==> src/rtl/refclk_ctrl_if.sv <==
// Bundles the configuration, counter and divider signals of refclk_ctrl.
// The master side drives requests and refclk; the slave side is the controller.
interface refclk_ctrl_if #(
  parameter int BW = 8,
  parameter int CW = 16
);
  logic          cfg_wr;
  logic [BW-1:0] cfg_div;
  logic          cfg_ack;
  logic          cfg_busy;
  logic          cnt_start;
  logic          cnt_stop;
  logic          auto_reload;
  logic [CW-1:0] cmp_val;
  logic          refclk;
  logic [BW-1:0] ref_st;
  logic [CW-1:0] cnt;
  logic          irq;
  logic          running;

  modport master (
    output cfg_wr, cfg_div, cnt_start, cnt_stop, auto_reload, cmp_val, refclk,
    input  cfg_ack, cfg_busy, ref_st, cnt, irq, running
  );

  modport slave (
    input  cfg_wr, cfg_div, cnt_start, cnt_stop, auto_reload, cmp_val, refclk,
    output cfg_ack, cfg_busy, ref_st, cnt, irq, running
  );
endinterface

==> src/rtl/refclk_ctrl.sv <==
// Reference-clock controller: applies divider ratio changes only on refclk
// rising edges and counts refclk periods against a compare value.
module refclk_ctrl #(
  parameter int BW      = 8,
  parameter int CW      = 16,
  parameter int DEF_DIV = 15
) (
  input logic          clk,
  input logic          rst_n,
  refclk_ctrl_if.slave bus
);
  localparam logic [1:0]    ST_STOP  = 2'd0;
  localparam logic [1:0]    ST_RUN   = 2'd1;
  localparam logic [1:0]    ST_PEND  = 2'd2;
  localparam logic [CW-1:0] CNT_ONE  = CW'(1);
  localparam logic [CW-1:0] CNT_ZERO = CW'(0);
  localparam logic [BW-1:0] DIV_RST  = BW'(DEF_DIV);

  logic [1:0]    state_r,  state_s;
  logic [BW-1:0] shadow_r, shadow_s;
  logic [BW-1:0] ref_st_r, ref_st_s;
  logic [CW-1:0] cnt_r,    cnt_s;
  logic          refclk_q_r;
  logic          apply_r,   apply_s;
  logic          irq_r,     irq_s;
  logic          ack_r,     ack_s;
  logic          busy_r,    busy_s;
  logic          running_r, running_s;
  logic          edge_s, hit_s, stop_s;

  assign edge_s = bus.refclk & ~refclk_q_r;
  assign hit_s  = edge_s && (bus.cmp_val != CNT_ZERO) && (cnt_r == (bus.cmp_val - CNT_ONE));
  // A one-shot terminal count stops the counter exactly like cnt_stop does.
  assign stop_s = (state_r != ST_STOP) && (bus.cnt_stop || (hit_s && !bus.auto_reload));

  // Next-state logic; apply_r carries a ratio written while stopped into ref_st one cycle later.
  always_comb begin
    state_s   = state_r;
    shadow_s  = shadow_r;
    ref_st_s  = ref_st_r;
    cnt_s     = cnt_r;
    irq_s     = 1'b0;
    ack_s     = 1'b0;
    busy_s    = busy_r;
    apply_s   = 1'b0;
    if (apply_r) begin
      ref_st_s = shadow_r;
      ack_s    = 1'b1;
    end else begin
      ref_st_s = ref_st_r;
    end
    if ((state_r != ST_STOP) && edge_s) begin
      if (hit_s) begin
        cnt_s = CNT_ZERO;
        irq_s = 1'b1;
      end else begin
        cnt_s = cnt_r + CNT_ONE;
      end
    end else begin
      cnt_s = cnt_r;
    end
    case (state_r)
      ST_STOP: begin
        busy_s = 1'b0;
        if (bus.cfg_wr) begin
          shadow_s = bus.cfg_div;
          apply_s  = 1'b1;
        end else begin
          apply_s = 1'b0;
        end
        if (bus.cnt_start && !bus.cnt_stop) begin
          cnt_s   = CNT_ZERO;
          state_s = ST_RUN;
        end else begin
          state_s = ST_STOP;
        end
      end
      ST_RUN: begin
        if (stop_s) begin
          state_s = ST_STOP;
          if (bus.cfg_wr) begin
            shadow_s = bus.cfg_div;
            apply_s  = 1'b1;
          end else begin
            apply_s = 1'b0;
          end
        end else if (bus.cfg_wr) begin
          shadow_s = bus.cfg_div;
          busy_s   = 1'b1;
          state_s  = ST_PEND;
        end else begin
          state_s = ST_RUN;
        end
      end
      ST_PEND: begin
        if (edge_s || stop_s) begin
          ref_st_s = shadow_r;
          ack_s    = 1'b1;
          busy_s   = 1'b0;
          state_s  = stop_s ? ST_STOP : ST_RUN;
          if (bus.cfg_wr) begin
            shadow_s = bus.cfg_div;
            if (stop_s) begin
              apply_s = 1'b1;
            end else begin
              busy_s  = 1'b1;
              state_s = ST_PEND;
            end
          end else begin
            shadow_s = shadow_r;
          end
        end else if (bus.cfg_wr) begin
          shadow_s = bus.cfg_div;
        end else begin
          shadow_s = shadow_r;
        end
      end
      default: begin
        state_s = ST_STOP;
        busy_s  = 1'b0;
      end
    endcase
    running_s = (state_s != ST_STOP);
  end

  // State and output registers with synchronous active-low reset.
  always_ff @(posedge clk) begin
    if (!rst_n) begin
      state_r    <= ST_STOP;
      shadow_r   <= DIV_RST;
      ref_st_r   <= DIV_RST;
      cnt_r      <= CNT_ZERO;
      refclk_q_r <= 1'b0;
      apply_r    <= 1'b0;
      irq_r      <= 1'b0;
      ack_r      <= 1'b0;
      busy_r     <= 1'b0;
      running_r  <= 1'b0;
    end else begin
      state_r    <= state_s;
      shadow_r   <= shadow_s;
      ref_st_r   <= ref_st_s;
      cnt_r      <= cnt_s;
      refclk_q_r <= bus.refclk;
      apply_r    <= apply_s;
      irq_r      <= irq_s;
      ack_r      <= ack_s;
      busy_r     <= busy_s;
      running_r  <= running_s;
    end
  end

  assign bus.ref_st   = ref_st_r;
  assign bus.cnt      = cnt_r;
  assign bus.irq      = irq_r;
  assign bus.cfg_ack  = ack_r;
  assign bus.cfg_busy = busy_r;
  assign bus.running  = running_r;
endmodule

==> src/flat_wrapper.sv <==
// flat-port wrapper written by rule: the top's interface ports become plain ports
module refclk_ctrl_flat 
#(
  parameter int BW      = 8,
  parameter int CW      = 16,
  parameter int DEF_DIV = 15
)
  (clk, rst_n, bus_cfg_wr, bus_cfg_div, bus_cnt_start, bus_cnt_stop, bus_auto_reload, bus_cmp_val, bus_refclk, bus_cfg_ack, bus_cfg_busy, bus_ref_st, bus_cnt, bus_irq, bus_running);
  refclk_ctrl_if #(.BW(BW), .CW(CW)) bus_i ();
  input logic clk;
  input logic rst_n;
  input wire logic [$bits(bus_i.cfg_wr)-1:0] bus_cfg_wr;
  input wire logic [$bits(bus_i.cfg_div)-1:0] bus_cfg_div;
  input wire logic [$bits(bus_i.cnt_start)-1:0] bus_cnt_start;
  input wire logic [$bits(bus_i.cnt_stop)-1:0] bus_cnt_stop;
  input wire logic [$bits(bus_i.auto_reload)-1:0] bus_auto_reload;
  input wire logic [$bits(bus_i.cmp_val)-1:0] bus_cmp_val;
  input wire logic [$bits(bus_i.refclk)-1:0] bus_refclk;
  output wire logic [$bits(bus_i.cfg_ack)-1:0] bus_cfg_ack;
  output wire logic [$bits(bus_i.cfg_busy)-1:0] bus_cfg_busy;
  output wire logic [$bits(bus_i.ref_st)-1:0] bus_ref_st;
  output wire logic [$bits(bus_i.cnt)-1:0] bus_cnt;
  output wire logic [$bits(bus_i.irq)-1:0] bus_irq;
  output wire logic [$bits(bus_i.running)-1:0] bus_running;
  assign bus_i.cfg_wr = bus_cfg_wr;
  assign bus_i.cfg_div = bus_cfg_div;
  assign bus_i.cnt_start = bus_cnt_start;
  assign bus_i.cnt_stop = bus_cnt_stop;
  assign bus_i.auto_reload = bus_auto_reload;
  assign bus_i.cmp_val = bus_cmp_val;
  assign bus_i.refclk = bus_refclk;
  assign bus_cfg_ack = bus_i.cfg_ack;
  assign bus_cfg_busy = bus_i.cfg_busy;
  assign bus_ref_st = bus_i.ref_st;
  assign bus_cnt = bus_i.cnt;
  assign bus_irq = bus_i.irq;
  assign bus_running = bus_i.running;
  refclk_ctrl #(.BW(BW), .CW(CW), .DEF_DIV(DEF_DIV)) u_core (.clk(clk), .rst_n(rst_n), .bus(bus_i));
endmodule
==> config.mk <==
export PLATFORM = ihp-sg13g2
export DESIGN_NAME = refclk_ctrl_flat
export DESIGN_NICKNAME = d
export VERILOG_FILES = /design/src/rtl/refclk_ctrl_if.sv /design/src/rtl/refclk_ctrl.sv /design/src/flat_wrapper.sv
export SDC_FILE = /design/constraint.sdc
export NUM_CORES = 1
export LEC_CHECK = 0
export BUFFER_PORTS_ARGS = -buffer_cell sg13g2_buf_2
export CAP_MARGIN = 20
export CELL_PAD_IN_SITES_DETAIL_PLACEMENT = 1
export CELL_PAD_IN_SITES_GLOBAL_PLACEMENT = 1
export CORE_MARGIN = 20
export CORE_UTILIZATION = 39
export CTS_BUF_LIST = sg13g2_buf_8
export DETAILED_ROUTE_END_ITERATION = 8
export PLACE_DENSITY = 0.76
export SLEW_MARGIN = 20
export SYNTH_ARGS = -nofsm -noshare
export SYNTH_HDL_FRONTEND = slang
export SYNTH_SLANG_ARGS = --single-unit
==> constraint.sdc <==
create_clock -name clk -period 1.5 [get_ports clk]
set_input_delay 0.075 -clock clk [delete_from_list [all_inputs] [get_ports clk]]
set_output_delay 0.075 -clock clk [all_outputs]
set_load 0.1 [all_outputs]
; ---- Word-level counts from Yosys, hierarchy flattened
; Index checks and enable logic that the tools add are counted.
[word_totals]
regBits = 40
latch_bits = 0
ram_bits = 0
mem_bits_ro = 0
in_bits = 31
out_inout_bits = 28
wordCells = 69
memories = 0
[classes]
addsub = 2
mul = 0
n_div = 0
magnitude_cmp = 0
n_eq_ne = 6
shifts = 0
mux = 31
n_bitwise = 2
reduce_logical = 18
[op_table]
columns = cell, count
row1 = 16-bit 2-to-1 mux, 4
row2 = 8-bit 2-to-1 mux, 3
row3 = "16-bit by 1-bit adder with 16-bit output, second input constant", 1
row4 = 16-bit equality test, 1
row5 = 1-bit 2-to-1 mux, 16
row6 = 16-bit nonzero test, 1
row7 = "16-bit by 1-bit subtractor with 16-bit output, second input constant", 1
row8 = 2-bit 2-to-1 mux, 5
row9 = 1-bit logical AND, 6
row10 = 2-bit one-hot mux with 3 select lines, 1
row11 = "2-bit inequality test, second input constant", 2
row12 = 2-bit AND reduction, 2
row13 = 2-bit nonzero test, 2
row14 = 1-bit one-hot mux with 3 select lines, 1
row15 = 3-bit AND reduction, 1
row16 = 3-bit OR reduction, 1
row17 = "2-bit by 1-bit equality test with 1-bit output, second input constant", 1
row18 = "2-bit equality test, second input constant", 1
row19 = 1-bit zero test, 2
row20 = 2-bit zero test, 1
row21 = 1-bit logical OR, 2
row22 = "2-bit by 1-bit inequality test with 1-bit output, second input constant", 1
row23 = 1-bit one-hot mux with 2 select lines, 1
row24 = 1-bit bitwise AND, 1
row25 = 1-bit inverter, 1

; ---- Longest topological paths before layout
; Gate-level depths: netlist of the first run.
[logic_depth]
ltp_word = 13
ltp_mapped = 9
depth_no_buf = 7

; ---- Least setup slack after synthesis of the first run
; Ideal clock, no wire load.
[synth_timing]
path_kind = register to register
startpoint = register u_core.cnt_r[0], in the netlist u_core.bus.cnt[0]
endpoint = register u_core.cnt_r[13], in the netlist u_core.bus.cnt[13]
setup_ns = 0.132
arrival_time_ns = 1.637
required_ns = 1.368
setup_slack_ns = -0.269
path_stages_with_launch = 8
n_path_buf = 0
period_less_slack_ns = 1.769
path_cell_list = dfrbpq_1 > nand2_1 > nor4_1 > and4_1 > nand4_1 > or2_1 > xor2_1 > nor3_1
[synth_between]
elab_chain_len = 6
elab_cells_between_ends = 7
classes_between = add/sub (1) / eq/ne (1) / mux (4) / reduce/logical (1)
[synth_lines]
columns = item, line_no
row1 = "start, declared", refclk_ctrl.sv:22  ; logic [CW-1:0] cnt_r, cnt_s;
row2 = "start signal, assigned", refclk_ctrl.sv:143  ; cnt_r <= cnt_s;
row3 = branches (longest 2 deep; another with 16-bit by 1-bit adder with 16-bit output), n/a
row4 = 16-bit 2-to-1 mux (*), refclk_ctrl.sv:53  ; if (hit_s) begin
row5 = 16-bit 2-to-1 mux (*), refclk_ctrl.sv:52  ; if ((state_r != ST_STOP) && edge_s) begin
row6 = 16-bit 2-to-1 mux, refclk_ctrl.sv:71  ; if (bus.cnt_start && !bus.cnt_stop) begin
row7 = 16-bit 2-to-1 mux (*), refclk_ctrl.sv:62  ; case (state_r)
; Every way passes the cells marked *.
; A chain may end at the register's enable or synchronous reset.

; ---- Worst setup path after layout of the first run
[layout_timing]
startpoint = input bus_cmp_val[1]
endpoint = register u_core.cnt_r[11], in the netlist u_core.bus.cnt[11]
[layout_between]
elab_chain_len = 7
elab_cells_between_ends = 9
classes_between = add/sub (1) / eq/ne (1) / mux (4) / reduce/logical (3)
[layout_lines]
columns = item, line_no
row1 = "start, declared", flat_wrapper.sv:17  ; input wire logic [$bits(bus_i.cmp_val)-1:0] bus_cmp_val;
row2 = 16-bit by 1-bit subtractor with 16-bit output or 16-bit nonzero test (tied branches), refclk_ctrl.sv:32  ; assign hit_s = edge_s && (bus.cmp_val != CNT_ZERO) && (cnt_r == (bus.cmp_val - CNT_ONE));
row3 = 16-bit equality test or 1-bit logical AND (tied branches), refclk_ctrl.sv:32
row4 = 1-bit logical AND (*), refclk_ctrl.sv:32
row5 = 16-bit 2-to-1 mux (*), refclk_ctrl.sv:53
row6 = 16-bit 2-to-1 mux (*), refclk_ctrl.sv:52
row7 = 16-bit 2-to-1 mux, refclk_ctrl.sv:71
row8 = 16-bit 2-to-1 mux (*), refclk_ctrl.sv:62
; Mark *: on every way between the ends. The rest lies on a longest branch, timed or not.

==> summary.log, run 1 <==
qor: route.route.metal4.wl 42 um
qor: sta.worst_slack 109.0 ps
qor: setup_path.ff2ff_path_depth 8
qor: synthesis.largest_family_of_logic_cells_by_synthesized_area simple AND/OR/NAND/NOR gates
qor: sta.timing.max_slew.rel_slack 0.9099
qor: route.drcViolationCount 0
qor: synthesis.syn_area 0.004260 mm^2
qor: floorplan.taps 0
qor: sta.fin_crit 1391 ps
qor: global_route.gr-total-overflow 0
qor: global_route.pin_count_of_the_biggest_net_entering_global_routing 9
qor: global_route.grt_first_pass_wirelength 15180 um
qor: floorplan.placeableCoreArea 0.01024 mm^2
qor: setup_path.timing.critical_path.arrival 1440 ps
qor: clock_tree.cts_sinks 40
qor: synthesis.synth_compound_area_frac 0.06685
qor: synthesis.synth_cell_type_count 29
qor: global_route.grtUsageTotal 0.06329
qor: setup_path.cp-start-kind primary input
qor: setup_path.worst-path-max-fanout 8
qor: cells_and_area.layout_common_cells buf_2 (63), tiehi (40), nand2b_1 (26), nand2_1 (26), buf_1 (26)
qor: power_and_ir_drop.vdd.ir_drop.worst 7.627 mV
qor: place.detailed_place.area 0.005260 mm^2
qor: synthesis.post_synth_mux_area_share 0
qor: floorplan.floorplan.io_pins 59
qor: sta.tightest_slew 225.9 ps
qor: synthesis.yosysTopAreaCell dfrbpq_1
qor: cells_and_area.finalCoreUtilization 0.5413
qor: floorplan.starting_density_of_the_core 0.4162
qor: place.hpwl 7749 um
qor: synthesis.synthesis.area_per_instance 15.55 um^2
qor: setup_path.r2r_slack 140 ps
qor: job.cap_violations 0
qor: synthesis.post_synth_and_or_nand_nor_area_fraction 0.3416
qor: setup_path.crit_path_frequent_cell nor4_2
qor: setup_path.critical_path.endpoint_type flip-flop
qor: setup_path.critical_path_required 1540 ps
qor: global_route.grt_antenna_before_repair 0
qor: floorplan.die_width 144.5 um
qor: synthesis.synth-warning-count 1
qor: route.route.detailed.vias_per_inst 5.382
qor: setup_path.timing_worst_setup_path_type in2reg
qor: clock_tree.numCtsBuffers 9
qor: cells_and_area.antenna_cells 0
qor: place.numPortBuffers 58
qor: place.post-place-ws -88.22 ps
qor: floorplan.core.rowCount 26
qor: setup_path.critical_path.startpoint bus_cmp_val[1]
qor: sta.pins_over_their_fanout_limit 0
qor: clock_tree.cts.htree.levels 3
qor: setup_path.worst_path_largest_cell_delay 300 ps
qor: synthesis.post_synth_main_area_contributors dfrbpq_1 (46%), xnor2_1 (6.1%), nand2b_1 (5.5%), nand2_1 (4.6%), nor3_1 (4.3%)
qor: route.antenna_left 0
qor: cells_and_area.final_common_cell buf_2
qor: setup_path.timing.rr.start u_core.bus.cnt[4]
qor: power_and_ir_drop.cellPowerDensity 441.8 mW/mm^2
qor: clock_tree.post_cts_hold_buffer_count 0
qor: sta.final-max-slew-violation-count 0
qor: synthesis.yosys.area_share.xor_xnor 0.09540
qor: min_path.worstHoldPathType in2reg
qor: sta.worst_clock_skew 2.385 ps
qor: setup_path.critPathCapture u_core.bus.cnt[11]
qor: route.total_via_count_in_the_routed_design 2212
qor: cells_and_area.layout-area-overhead-vs-synth 30.07%
qor: route.wl_metal2 5348 um
qor: synthesis.post_synthesis_instance_total 274
qor: clock_tree.tritoncts_clock_tree built
qor: route.drt_pass1_iterations 4
qor: route.detail_route.iter0.violations 95
qor: place.finalWeightedCongestion 0.5024
qor: power_and_ir_drop.p_leak 0.2791 uW
qor: clock_tree.cts_root_buffer buf_8
qor: setup_path.critical-path-slowest-cell or4_1
qor: route.detail_route.wl_per_cell 23.04 um
qor: place.placed_cells 393
qor: cells_and_area.postLayoutCellArea 0.005541 mm^2
qor: floorplan.die_y 144.5 um
qor: cells_and_area.final_net_count 437
qor: route.postRouteWirelength 9469 um
qor: cells_and_area.layout.cells.non_filler 411
qor: clock_tree.cts_max_path_buffers 2
qor: sta.timing_hold_violations_final 0
qor: clock_tree.cts.clk_slew.worst_paths 30 ps
qor: synthesis.synth_top_area_share 0.4600
qor: synthesis.register_bit_count_reported_by_yosys 40
qor: sta.fmax 718.9 MHz
qor: cells_and_area.layout-drive-gt1-share 0.2384
qor: sta.finalCritPeriodShare 0.9273
qor: global_route.grt_pass1_vias 2394
qor: synthesis.portion_of_the_post_synthesis_area_used_by_sequential_elements 0.4600
qor: sta.setup-violations-final 0
qor: setup_path.reg2reg_to u_core.bus.cfg_busy
qor: run_status.outcome finished, final reports clean
qor: clock_tree.worstSkewPairLatency 170 ps
qor: sta.grt_setup_unrepaired false
qor: setup_path.critical_path.cell_chain buf_2 > or4_1 > nor4_2 > nand4_1 > nand3_1 > nand2b_1 > nor4_2 > buf_4 > nor3_1
qor: floorplan.fp.dieArea 0.02088 mm^2
qor: sta.timing.hold.ws 64.80 ps
qor: route.dr_wl_metal3 4078 um
## metal layers
layer,vias up,track usage,share of wire
Metal5,-,0,0
Metal4,0,0,0.0044
Metal3,10,0.09682,0.43
Metal2,988,0.1646,0.56
Metal1,1214,-,-
## how the worst min path moves through the flow
stage | from | end | cells after the start
5_1_grt | bus_cnt_stop | u_core.state_r[1] | 2
6_report | bus_cnt_stop | u_core.state_r[1] | 2
4_1_cts | bus_cnt_stop | u_core.state_r[1] | 2
3_3_place_gp | bus_cnt_stop | u_core.state_r[1] | 2
2_1_floorplan | bus_cnt_stop | u_core.state_r[1] | 1
3_5_place_dp | bus_cnt_stop | u_core.state_r[1] | 2
## where the power goes
group	internal (uW)	total, uW	switching [uW]
Combinational	76.9	224	147
Sequential	1460	1470	10.5
Clock	455	751	296
## worst max-delay path, delay by kind of cell
kind	cells	cell delay (ps)
buf+inv	2	240
simple gates	7	1110
## stage by stage
step / setup TNS (ps) / power (uW)
detailed placement: -1182 / 1708
global route: 0 / 2528
floorplan: 0 / 1627
global placement: -257.1 / 1701
CTS: 0 / 2472
finish: 0 / 2448
## area by class of cell
| type | instances | area, um^2 |
|---|---|---|
| clock inverter | 7 | 38.10 |
| clock buffer | 9 | 212.3 |
| inverter | 12 | 65.32 |
| tie | 40 | 290.3 |
| multi-input combinational | 213 | 2174 |
| sequential | 40 | 1987 |
| timing repair buffer | 90 | 774.7 |
| fill | 724 | 4696 |
## logic make-up (layout without fill, tap and decap cells)
group,after synthesis,after routing
and+or+nand+nor,155,155
AOI/OAI and AO/OA,30,30
other,1,40
DFF,40,40
xor gates and xnor gates,28,28
buffers and inverters,20,118
## synthesized netlist by cell type
| cell type | n |
|---|---|
| dfrbpq_1 | 40 |
| a21oi_1 | 17 |
| buf_8 | 1 |
| a21o_1 | 1 |
| or4_1 | 5 |
| nand3_1 | 19 |
| nor3_1 | 20 |
| nand4_1 | 8 |
| buf_1 | 6 |
| nor4_2 | 3 |
| and2_1 | 4 |
| or2_2 | 2 |
| nand2b_1 | 26 |
| nor2_1 | 16 |
| inv_1 | 12 |
| or3_1 | 2 |
| o21ai_1 | 9 |
| nor4_1 | 11 |
| tiehi | 1 |
| xnor2_1 | 18 |
| or2_1 | 3 |
| xor2_1 | 10 |
| a221oi_1 | 1 |
| nor2b_1 | 6 |
| buf_4 | 1 |
| or3_2 | 1 |
| nand2_1 | 27 |
| and4_1 | 2 |
| a22oi_1 | 2 |
## sequential cells by signal, indices dropped and copies added, names as in the netlist
name,cells
u_core.bus.cnt,16
u_core.bus.irq,1
u_core.shadow_r,8
u_core.bus.cfg_ack,1
u_core.bus.ref_st,8
u_core.bus.cfg_busy,1
u_core.apply_r,1
u_core.state_r,2
u_core.refclk_q_r,1
u_core.bus.running,1
## what timing repair did
action                                 CTS  global route
resized for setup                        0             6
setup buffers                            0             2
setup endpoints to repair                0            17
endpoints found under the hold margin    0             0
No activity file was read; power rests on OpenSTA's default activity.
==> run 2: changes to the inputs <==
BUFFER_PORTS_ARGS = unset   (was -buffer_cell sg13g2_buf_2)
CORE_UTILIZATION = 45   (was 39)
DONT_BUFFER_PORTS = 1   (was unset)
PLACE_DENSITY = 0.77   (was 0.76)
==> summary.log, run 2 (synthesis gave the netlist of run 1 again) <==
qor: global_route.grt_pass1_vias 2299 [-4.0%]
qor: global_route.gr-total-overflow 0 [unchanged]
qor: clock_tree.cts_root_buffer buf_8
qor: cells_and_area.layout-area-overhead-vs-synth 25.09%
qor: place.hpwl 7545 um [-2.6%]
qor: setup_path.crit_path_frequent_cell buf_1
qor: floorplan.taps 0 [unchanged]
qor: global_route.pin_count_of_the_biggest_net_entering_global_routing 11 [+2]
qor: sta.setup-tns-final 0 ps [unchanged]
qor: setup_path.critical_path_required 1550 ps [about the same]
qor: cells_and_area.antenna_cells 0 [unchanged]
qor: power_and_ir_drop.vdd.ir_drop.worst 4.798 mV [-37%]
qor: setup_path.timing.critical_path.arrival 1500 ps [+60 ps]
qor: floorplan.placeableCoreArea 0.009163 mm^2 [-10%]
qor: clock_tree.numCtsBuffers 9 [unchanged]
qor: cells_and_area.nFillCells 645 [-11%]
qor: power_and_ir_drop.p_leak 0.2242 uW [-20%]
qor: sta.fmax 686.4 MHz [-4.5%]
qor: setup_path.timing.critical_path.max_delay_family simple AND/OR/NAND/NOR gates
qor: route.wl_metal2 5452 um [+1.9%]
qor: global_route.grtUsageTotal 0.07128 [+0.007997]
qor: floorplan.starting_density_of_the_core 0.4650 [+0.04879]
qor: power_and_ir_drop.totalPowerFinal 2417 uW [-1.3%]
qor: cells_and_area.layout_common_cells buf_1 (49), tiehi (40), nand2_1 (27)
qor: setup_path.timing.critical_path.buf_inv 7 [+5]
qor: place.finalWeightedCongestion 0.5156 [+2.6%]
qor: floorplan.fp.dieArea 0.01885 mm^2 [-9.7%]
qor: clock_tree.cts.htree.levels 3 [unchanged]
qor: setup_path.r2r_slack 40 ps [-100 ps]
qor: setup_path.worst-path-stages 13 [+4]
qor: setup_path.critical-path-slowest-cell dfrbpq_2
qor: clock_tree.cts_max_path_buffers 2 [unchanged]
qor: sta.pins_over_their_fanout_limit 0 [unchanged]
qor: setup_path.critical_path.endpoint_type flip-flop
qor: route.total_via_count_in_the_routed_design 2154 [-2.6%]
qor: route.detail_route.wl_per_cell 25.54 um [+11%]
qor: place.placed_cells 348 [-11%]
qor: cells_and_area.final_net_count 408 [-6.6%]
qor: sta.timing.max_slew.rel_slack 0.8051 [-0.1048]
qor: clock_tree.cts.clk_slew.worst_paths 30 ps [about the same]
qor: setup_path.worst_path_largest_cell_delay 200 ps [-100 ps]
qor: sta.finalCritPeriodShare 0.9712 [+0.04389]
qor: run_status.outcome finished, final reports clean
qor: cells_and_area.register_area 0.001987 mm^2 [unchanged]
qor: floorplan.core.rowCount 25 [-3.8%]
qor: sta.final-max-slew-violation-count 0 [unchanged]
qor: setup_path.timing_worst_setup_path_type reg2reg
qor: setup_path.cp-start-kind flip-flop
qor: sta.tightest_slew 488.7 ps [+262.8 ps]
qor: setup_path.ff2ff_path_depth 13 [+5]
qor: place.numPortBuffers 0 [-100%]
qor: clock_tree.tritoncts_clock_tree built
qor: route.drt_pass1_iterations 4 [unchanged]
qor: cells_and_area.layout.cells.non_filler 381 [-7.3%]
qor: route.dr_wl_metal3 4141 um [+1.5%]
qor: min_path.hold_depth 2 [unchanged]
qor: cells_and_area.layout-drive-gt1-share 0.1181 [-0.1203]
qor: cells_and_area.area_of_the_multi_input_gates 0.002215 mm^2 [+1.9%]
qor: floorplan.die_y 137.3 um [-5.0%]
qor: route.detail_route.iter0.violations 94 [-1.1%]
qor: sta.timing_hold_violations_final 0 [unchanged]
qor: floorplan.die_width 137.3 um [-5.0%]
qor: clock_tree.worstSkewPairLatency 180 ps [about the same]
qor: job.cap_violations 0 [unchanged]
qor: setup_path.worst-path-max-fanout 4 [-4]
qor: place.post-place-ws -26.45 ps [+61.76 ps]
qor: global_route.grt_first_pass_wirelength 15080 um [-0.71%]
qor: cells_and_area.final_common_cell buf_1
qor: sta.fin_crit 1457 ps [+65.84 ps]
qor: min_path.worstHoldPathType in2reg
qor: route.antenna_left 0 [unchanged]
qor: sta.setup-violations-final 0 [unchanged]
qor: cells_and_area.largest_register_ffs 16 [unchanged]
qor: route.route.detailed.vias_per_inst 5.654 [+5.0%]
qor: clock_tree.cts_sinks 40 [unchanged]
qor: global_route.grt_antenna_before_repair 0 [unchanged]
qor: sta.worst_clock_skew 3.970 ps [+1.586 ps]
qor: setup_path.critical_path.cell_chain buf_1 > buf_1 > buf_1 > buf_1 > buf_1 > buf_1 > buf_1 > nand4_1 > nor2_1 > and2_1 > nand2_1 > xor2_1 > nor3_1
qor: power_and_ir_drop.cellPowerDensity 453.6 mW/mm^2 [+2.7%]
qor: route.drcViolationCount 0 [unchanged]
qor: route.postRouteWirelength 9729 um [+2.7%]
qor: route.route.metal4.wl 135 um [+220%]
qor: floorplan.floorplan.io_pins 59 [unchanged]
qor: sta.worst_slack 43.18 ps [-65.84 ps]
run 2: cell count changes in the layout (fill, tap and decap cells not counted), moves of 5 or more:
cell	delta
buf_2	-59
buf_1	+23
dlygate4sd3_1	+5
nor3_1	-5
nor3_2	+5
run 2: cell type report:
type	count	area share
repair buffers	61	0.09874
clock inverters	6	0.006129
flip-flops and latches	40	0.3728
tie cells	40	0.05448
inverters	12	0.01226
clock buffers	9	0.03984
multi-input cells	213	0.4157
run 2: repair_timing:
item,4_1_cts,5_1_grt
gates resized for setup,0,9
hold endpoints to repair,12,0
endpoints found under the setup margin,0,12
hold buffers,5,0
setup buffers,0,12
run 2: stage by stage:
stage	area (um^2)	hold slack, ps	util
after floorplan	4592	135.7	-
after global placement	4843	145.7	0.5285
after detailed placement	4843	148.6	0.5285
after CTS	5169	3.008	0.5642
after global routing	5329	4.104	0.5816
final	5329	10.79	0.5816
run 2: report_power, final:
| group | switching [uW] | total, uW | internal (uW) |
|---|---|---|---|
| Combinational | 121 | 181 | 59.5 |
| Clock | 300 | 753 | 452 |
| Sequential | 20.0 | 1480 | 1460 |
run 2: worst reg2reg max path, stage by stage (launching register included):
cell      delay, ps
dfrbpq_2        200
buf_1            70
buf_1            70
buf_1            70
buf_1            70
buf_1            60
buf_1            70
buf_1            80
nand4_1         140
nor2_1          100
and2_1          140
nand2_1          70
xor2_1          110
nor3_1           70
run 2: path summary, 6_finish.rpt:
kind                       start                   to
max           u_core.bus.cnt[10]   u_core.bus.cnt[15]
min                        rst_n  u_core.bus.cfg_busy
max reg2reg   u_core.bus.cnt[10]   u_core.bus.cnt[15]
min reg2reg  u_core.bus.cfg_busy  u_core.bus.cfg_busy
run 2: routing by layer:
| metal | global-route usage | vias to the layer above | share of wire |
|---|---|---|---|
| Metal2 | 0.1869 | 974 | 0.56 |
| Metal4 | 0 | 0 | 0.014 |
| Metal5 | 0 | - | 0 |
| Metal3 | 0.1082 | 29 | 0.43 |
| Metal1 | - | 1151 | - |
==> run 3: changes to the inputs <==
CAP_MARGIN = unset   (was 20)
CORE_UTILIZATION = 54   (was 45)
PLACE_DENSITY = 0.87   (was 0.77)
clock period = 1.88 ns   (was 1.5 ns; I/O delays follow)
==> summary.log, run 3 (synthesis gave the netlist of run 1 again) <==
qor: cells_and_area.antenna_cells 0 [unchanged]
qor: floorplan.die_y 128.8 um [-6.2%]
qor: route.detail_route.iter0.violations 99 [+5.3%]
qor: sta.final-max-slew-violation-count 0 [unchanged]
qor: sta.setup-violations-final 0 [unchanged]
qor: sta.finalCritPeriodShare 0.8609 [-0.1104]
qor: power_and_ir_drop.cellPowerDensity 383.3 mW/mm^2 [-15%]
qor: global_route.grt_antenna_before_repair 0 [unchanged]
qor: power_and_ir_drop.seq_power_share 0.641 [+0.027]
qor: cells_and_area.layout_common_cells dfrbpq_1 (40), tiehi (40), nand2_1 (27), buf_1 (27), nand2b_1 (26)
qor: sta.fin_crit 1618 ps [+161.6 ps]
qor: job.cap_violations 0 [unchanged]
qor: cells_and_area.nFillCells 488 [-24%]
qor: power_and_ir_drop.p_leak 0.1363 uW [-39%]
qor: place.placed_cells 333 [-4.3%]
qor: place.numPortBuffers 0 [unchanged]
qor: clock_tree.worstSkewPairLatency 170 ps [about the same]
qor: global_route.pin_count_of_the_biggest_net_entering_global_routing 17 [+6]
qor: power_and_ir_drop.vdd.ir_drop.worst 2.508 mV [-48%]
qor: floorplan.core.rowCount 22 [-12%]
qor: sta.setup-tns-final 0 ps [unchanged]
qor: setup_path.worst_path_largest_cell_delay 410 ps [+210 ps]
qor: sta.fmax 617.9 MHz [-10%]
qor: global_route.grt_pass1_vias 2190 [-4.7%]
qor: setup_path.timing.critical_path.arrival 1660 ps [+160 ps]
qor: setup_path.critical_path_required 1920 ps [+370 ps]
qor: sta.tightest_slew 517.4 ps [+28.68 ps]
qor: sta.timing.max_slew.rel_slack 0.7936 [-0.01144]
qor: clock_tree.cts.clk_slew.worst_paths 30 ps [about the same]
qor: cells_and_area.finalCoreUtilization 0.6709 [+0.08937]
qor: floorplan.die_width 128.8 um [-6.2%]
qor: clock_tree.post_cts_resized 0 [unchanged]
qor: setup_path.critical_path.cell_chain buf_1 > and4_1 > nand4_1 > or2_1 > xor2_1 > nor3_1
qor: cells_and_area.final_net_count 378 [-7.4%]
qor: clock_tree.cts.htree.levels 3 [unchanged]
qor: route.drt_pass1_iterations 5 [+1]
qor: clock_tree.numCtsBuffers 9 [unchanged]
qor: power_and_ir_drop.clock_power_share 0.305 [-0.007]
qor: clock_tree.cts_sinks 40 [unchanged]
qor: min_path.worstHoldPathType in2reg
qor: cells_and_area.layout.cells.non_filler 345 [-9.4%]
qor: setup_path.critical_path.endpoint_type flip-flop
qor: power_and_ir_drop.power_switching 330.7 uW [-25%]
qor: floorplan.floorplan.io_pins 59 [unchanged]
qor: sta.pins_over_their_fanout_limit 0 [unchanged]
qor: route.detail_route.wl_per_cell 25.72 um [+0.74%]
qor: cells_and_area.layout-drive-gt1-share 0.04638 [-0.07173]
qor: sta.worst_clock_skew 4.675 ps [+0.7046 ps]
qor: global_route.gr-total-overflow 0 [unchanged]
qor: clock_tree.cts_max_path_buffers 2 [unchanged]
qor: floorplan.placeableCoreArea 0.007345 mm^2 [-20%]
qor: route.antenna_left 0 [unchanged]
qor: setup_path.worst-path-max-fanout 5 [+1]
qor: sta.grt_setup_unrepaired false
qor: clock_tree.cts_root_buffer buf_8
qor: power_and_ir_drop.pwr-share-comb 0.054 [-0.021]
qor: floorplan.taps 0 [unchanged]
qor: route.total_via_count_in_the_routed_design 1981 [-8.0%]
qor: power_and_ir_drop.cell_internal_pwr 1558 uW [-21%]
qor: cells_and_area.largest_register_ffs 16 [unchanged]
qor: run_status.outcome finished, final reports clean
qor: global_route.grtUsageTotal 0.07682 [+0.005537]
qor: floorplan.starting_density_of_the_core 0.5800 [+0.1151]
qor: setup_path.timing.critical_path.buf_inv 1 [-6]
qor: setup_path.critical-path-slowest-cell buf_1
qor: setup_path.cp-start-kind flip-flop
qor: clock_tree.tritoncts_clock_tree built
qor: global_route.grt_first_pass_wirelength 13970 um [-7.3%]
qor: route.route.detailed.vias_per_inst 5.742 [+1.6%]
qor: sta.timing_hold_violations_final 0 [unchanged]
qor: cells_and_area.layout-area-overhead-vs-synth 15.67%
qor: setup_path.timing_worst_setup_path_type reg2reg
qor: setup_path.timing.critical_path.max_delay_family simple AND/OR/NAND/NOR gates
qor: place.hpwl 7029 um [-6.8%]
qor: floorplan.fp.dieArea 0.01659 mm^2 [-12%]
qor: route.drcViolationCount 0 [unchanged]
qor: route.postRouteWirelength 8875 um [-8.8%]
qor: place.finalWeightedCongestion 0.5084 [-1.4%]
qor: power_and_ir_drop.power.share.switching 0.1751 [-0.007647]
[run 3: cell count changes in the layout (fill, tap and decap cells not counted), sizes merged]
| cell | before | now |
|---|---|---|
| dlygate4sd3 | 5 | 3 |
| inv | 18 | 12 |
| buf | 65 | 37 |
[run 3: layout make-up]
type | count | area, um^2 | share of cell area
clock buffers | 9 | 212.3 | 0.04308
multi-input cells | 213 | 2146 | 0.4356
flip-flops and latches | 40 | 1960 | 0.3976
inverters | 12 | 65.32 | 0.01325
repair buffers | 31 | 254.0 | 0.05155
tie cells | 40 | 290.3 | 0.05891
[run 3: per-layer routing]
metal   routed length, um  GRT usage
Metal2               5043     0.2021
Metal3               3749     0.1156
Metal4                 83          0
Metal5                  0          0
[run 3: path summary, 6_finish.rpt]
check / start / depth (start not counted) / slack [ps] / to
max reg2reg: u_core.bus.cnt[3] / 6 / 260 / u_core.bus.cnt[13]
min reg2reg: u_core.shadow_r[6] / 2 / 300 / u_core.bus.ref_st[6]
max: u_core.bus.cnt[3] / 6 / 260 / u_core.bus.cnt[13]
min: rst_n / 1 / 8 / u_core.bus.ref_st[0]
[run 3: per-stage QoR]
stage                     cell area (um^2)  total power, uW  hold WS [ps]  setup slack [ps]
after floorplan                       4543             1296         154.7             111.3
final                                 4928             1889         7.584             261.6
after global placement                4667             1312         161.7             231.4
after detailed placement              4667             1316         162.5             156.4
after CTS                             4895             1899         1.556             261.2
after global routing                  4928             1946         1.384             143.7
[run 3: power groups by stage]
stage,clock network [uW],logic (uW),registers [uW]
after floorplan,0,76.1,1220
final,575,102,1210
after detailed placement,0,95.1,1220
after CTS,590,97.4,1210
after global placement,0,91.7,1220
after global routing,618,116,1210
[run 3: repair_timing]
item                                    4_1_cts  5_1_grt
hold buffers                                  1        2
endpoints found under the setup margin        0        0
setup buffers                                 0        0
hold endpoints to repair                      1        2
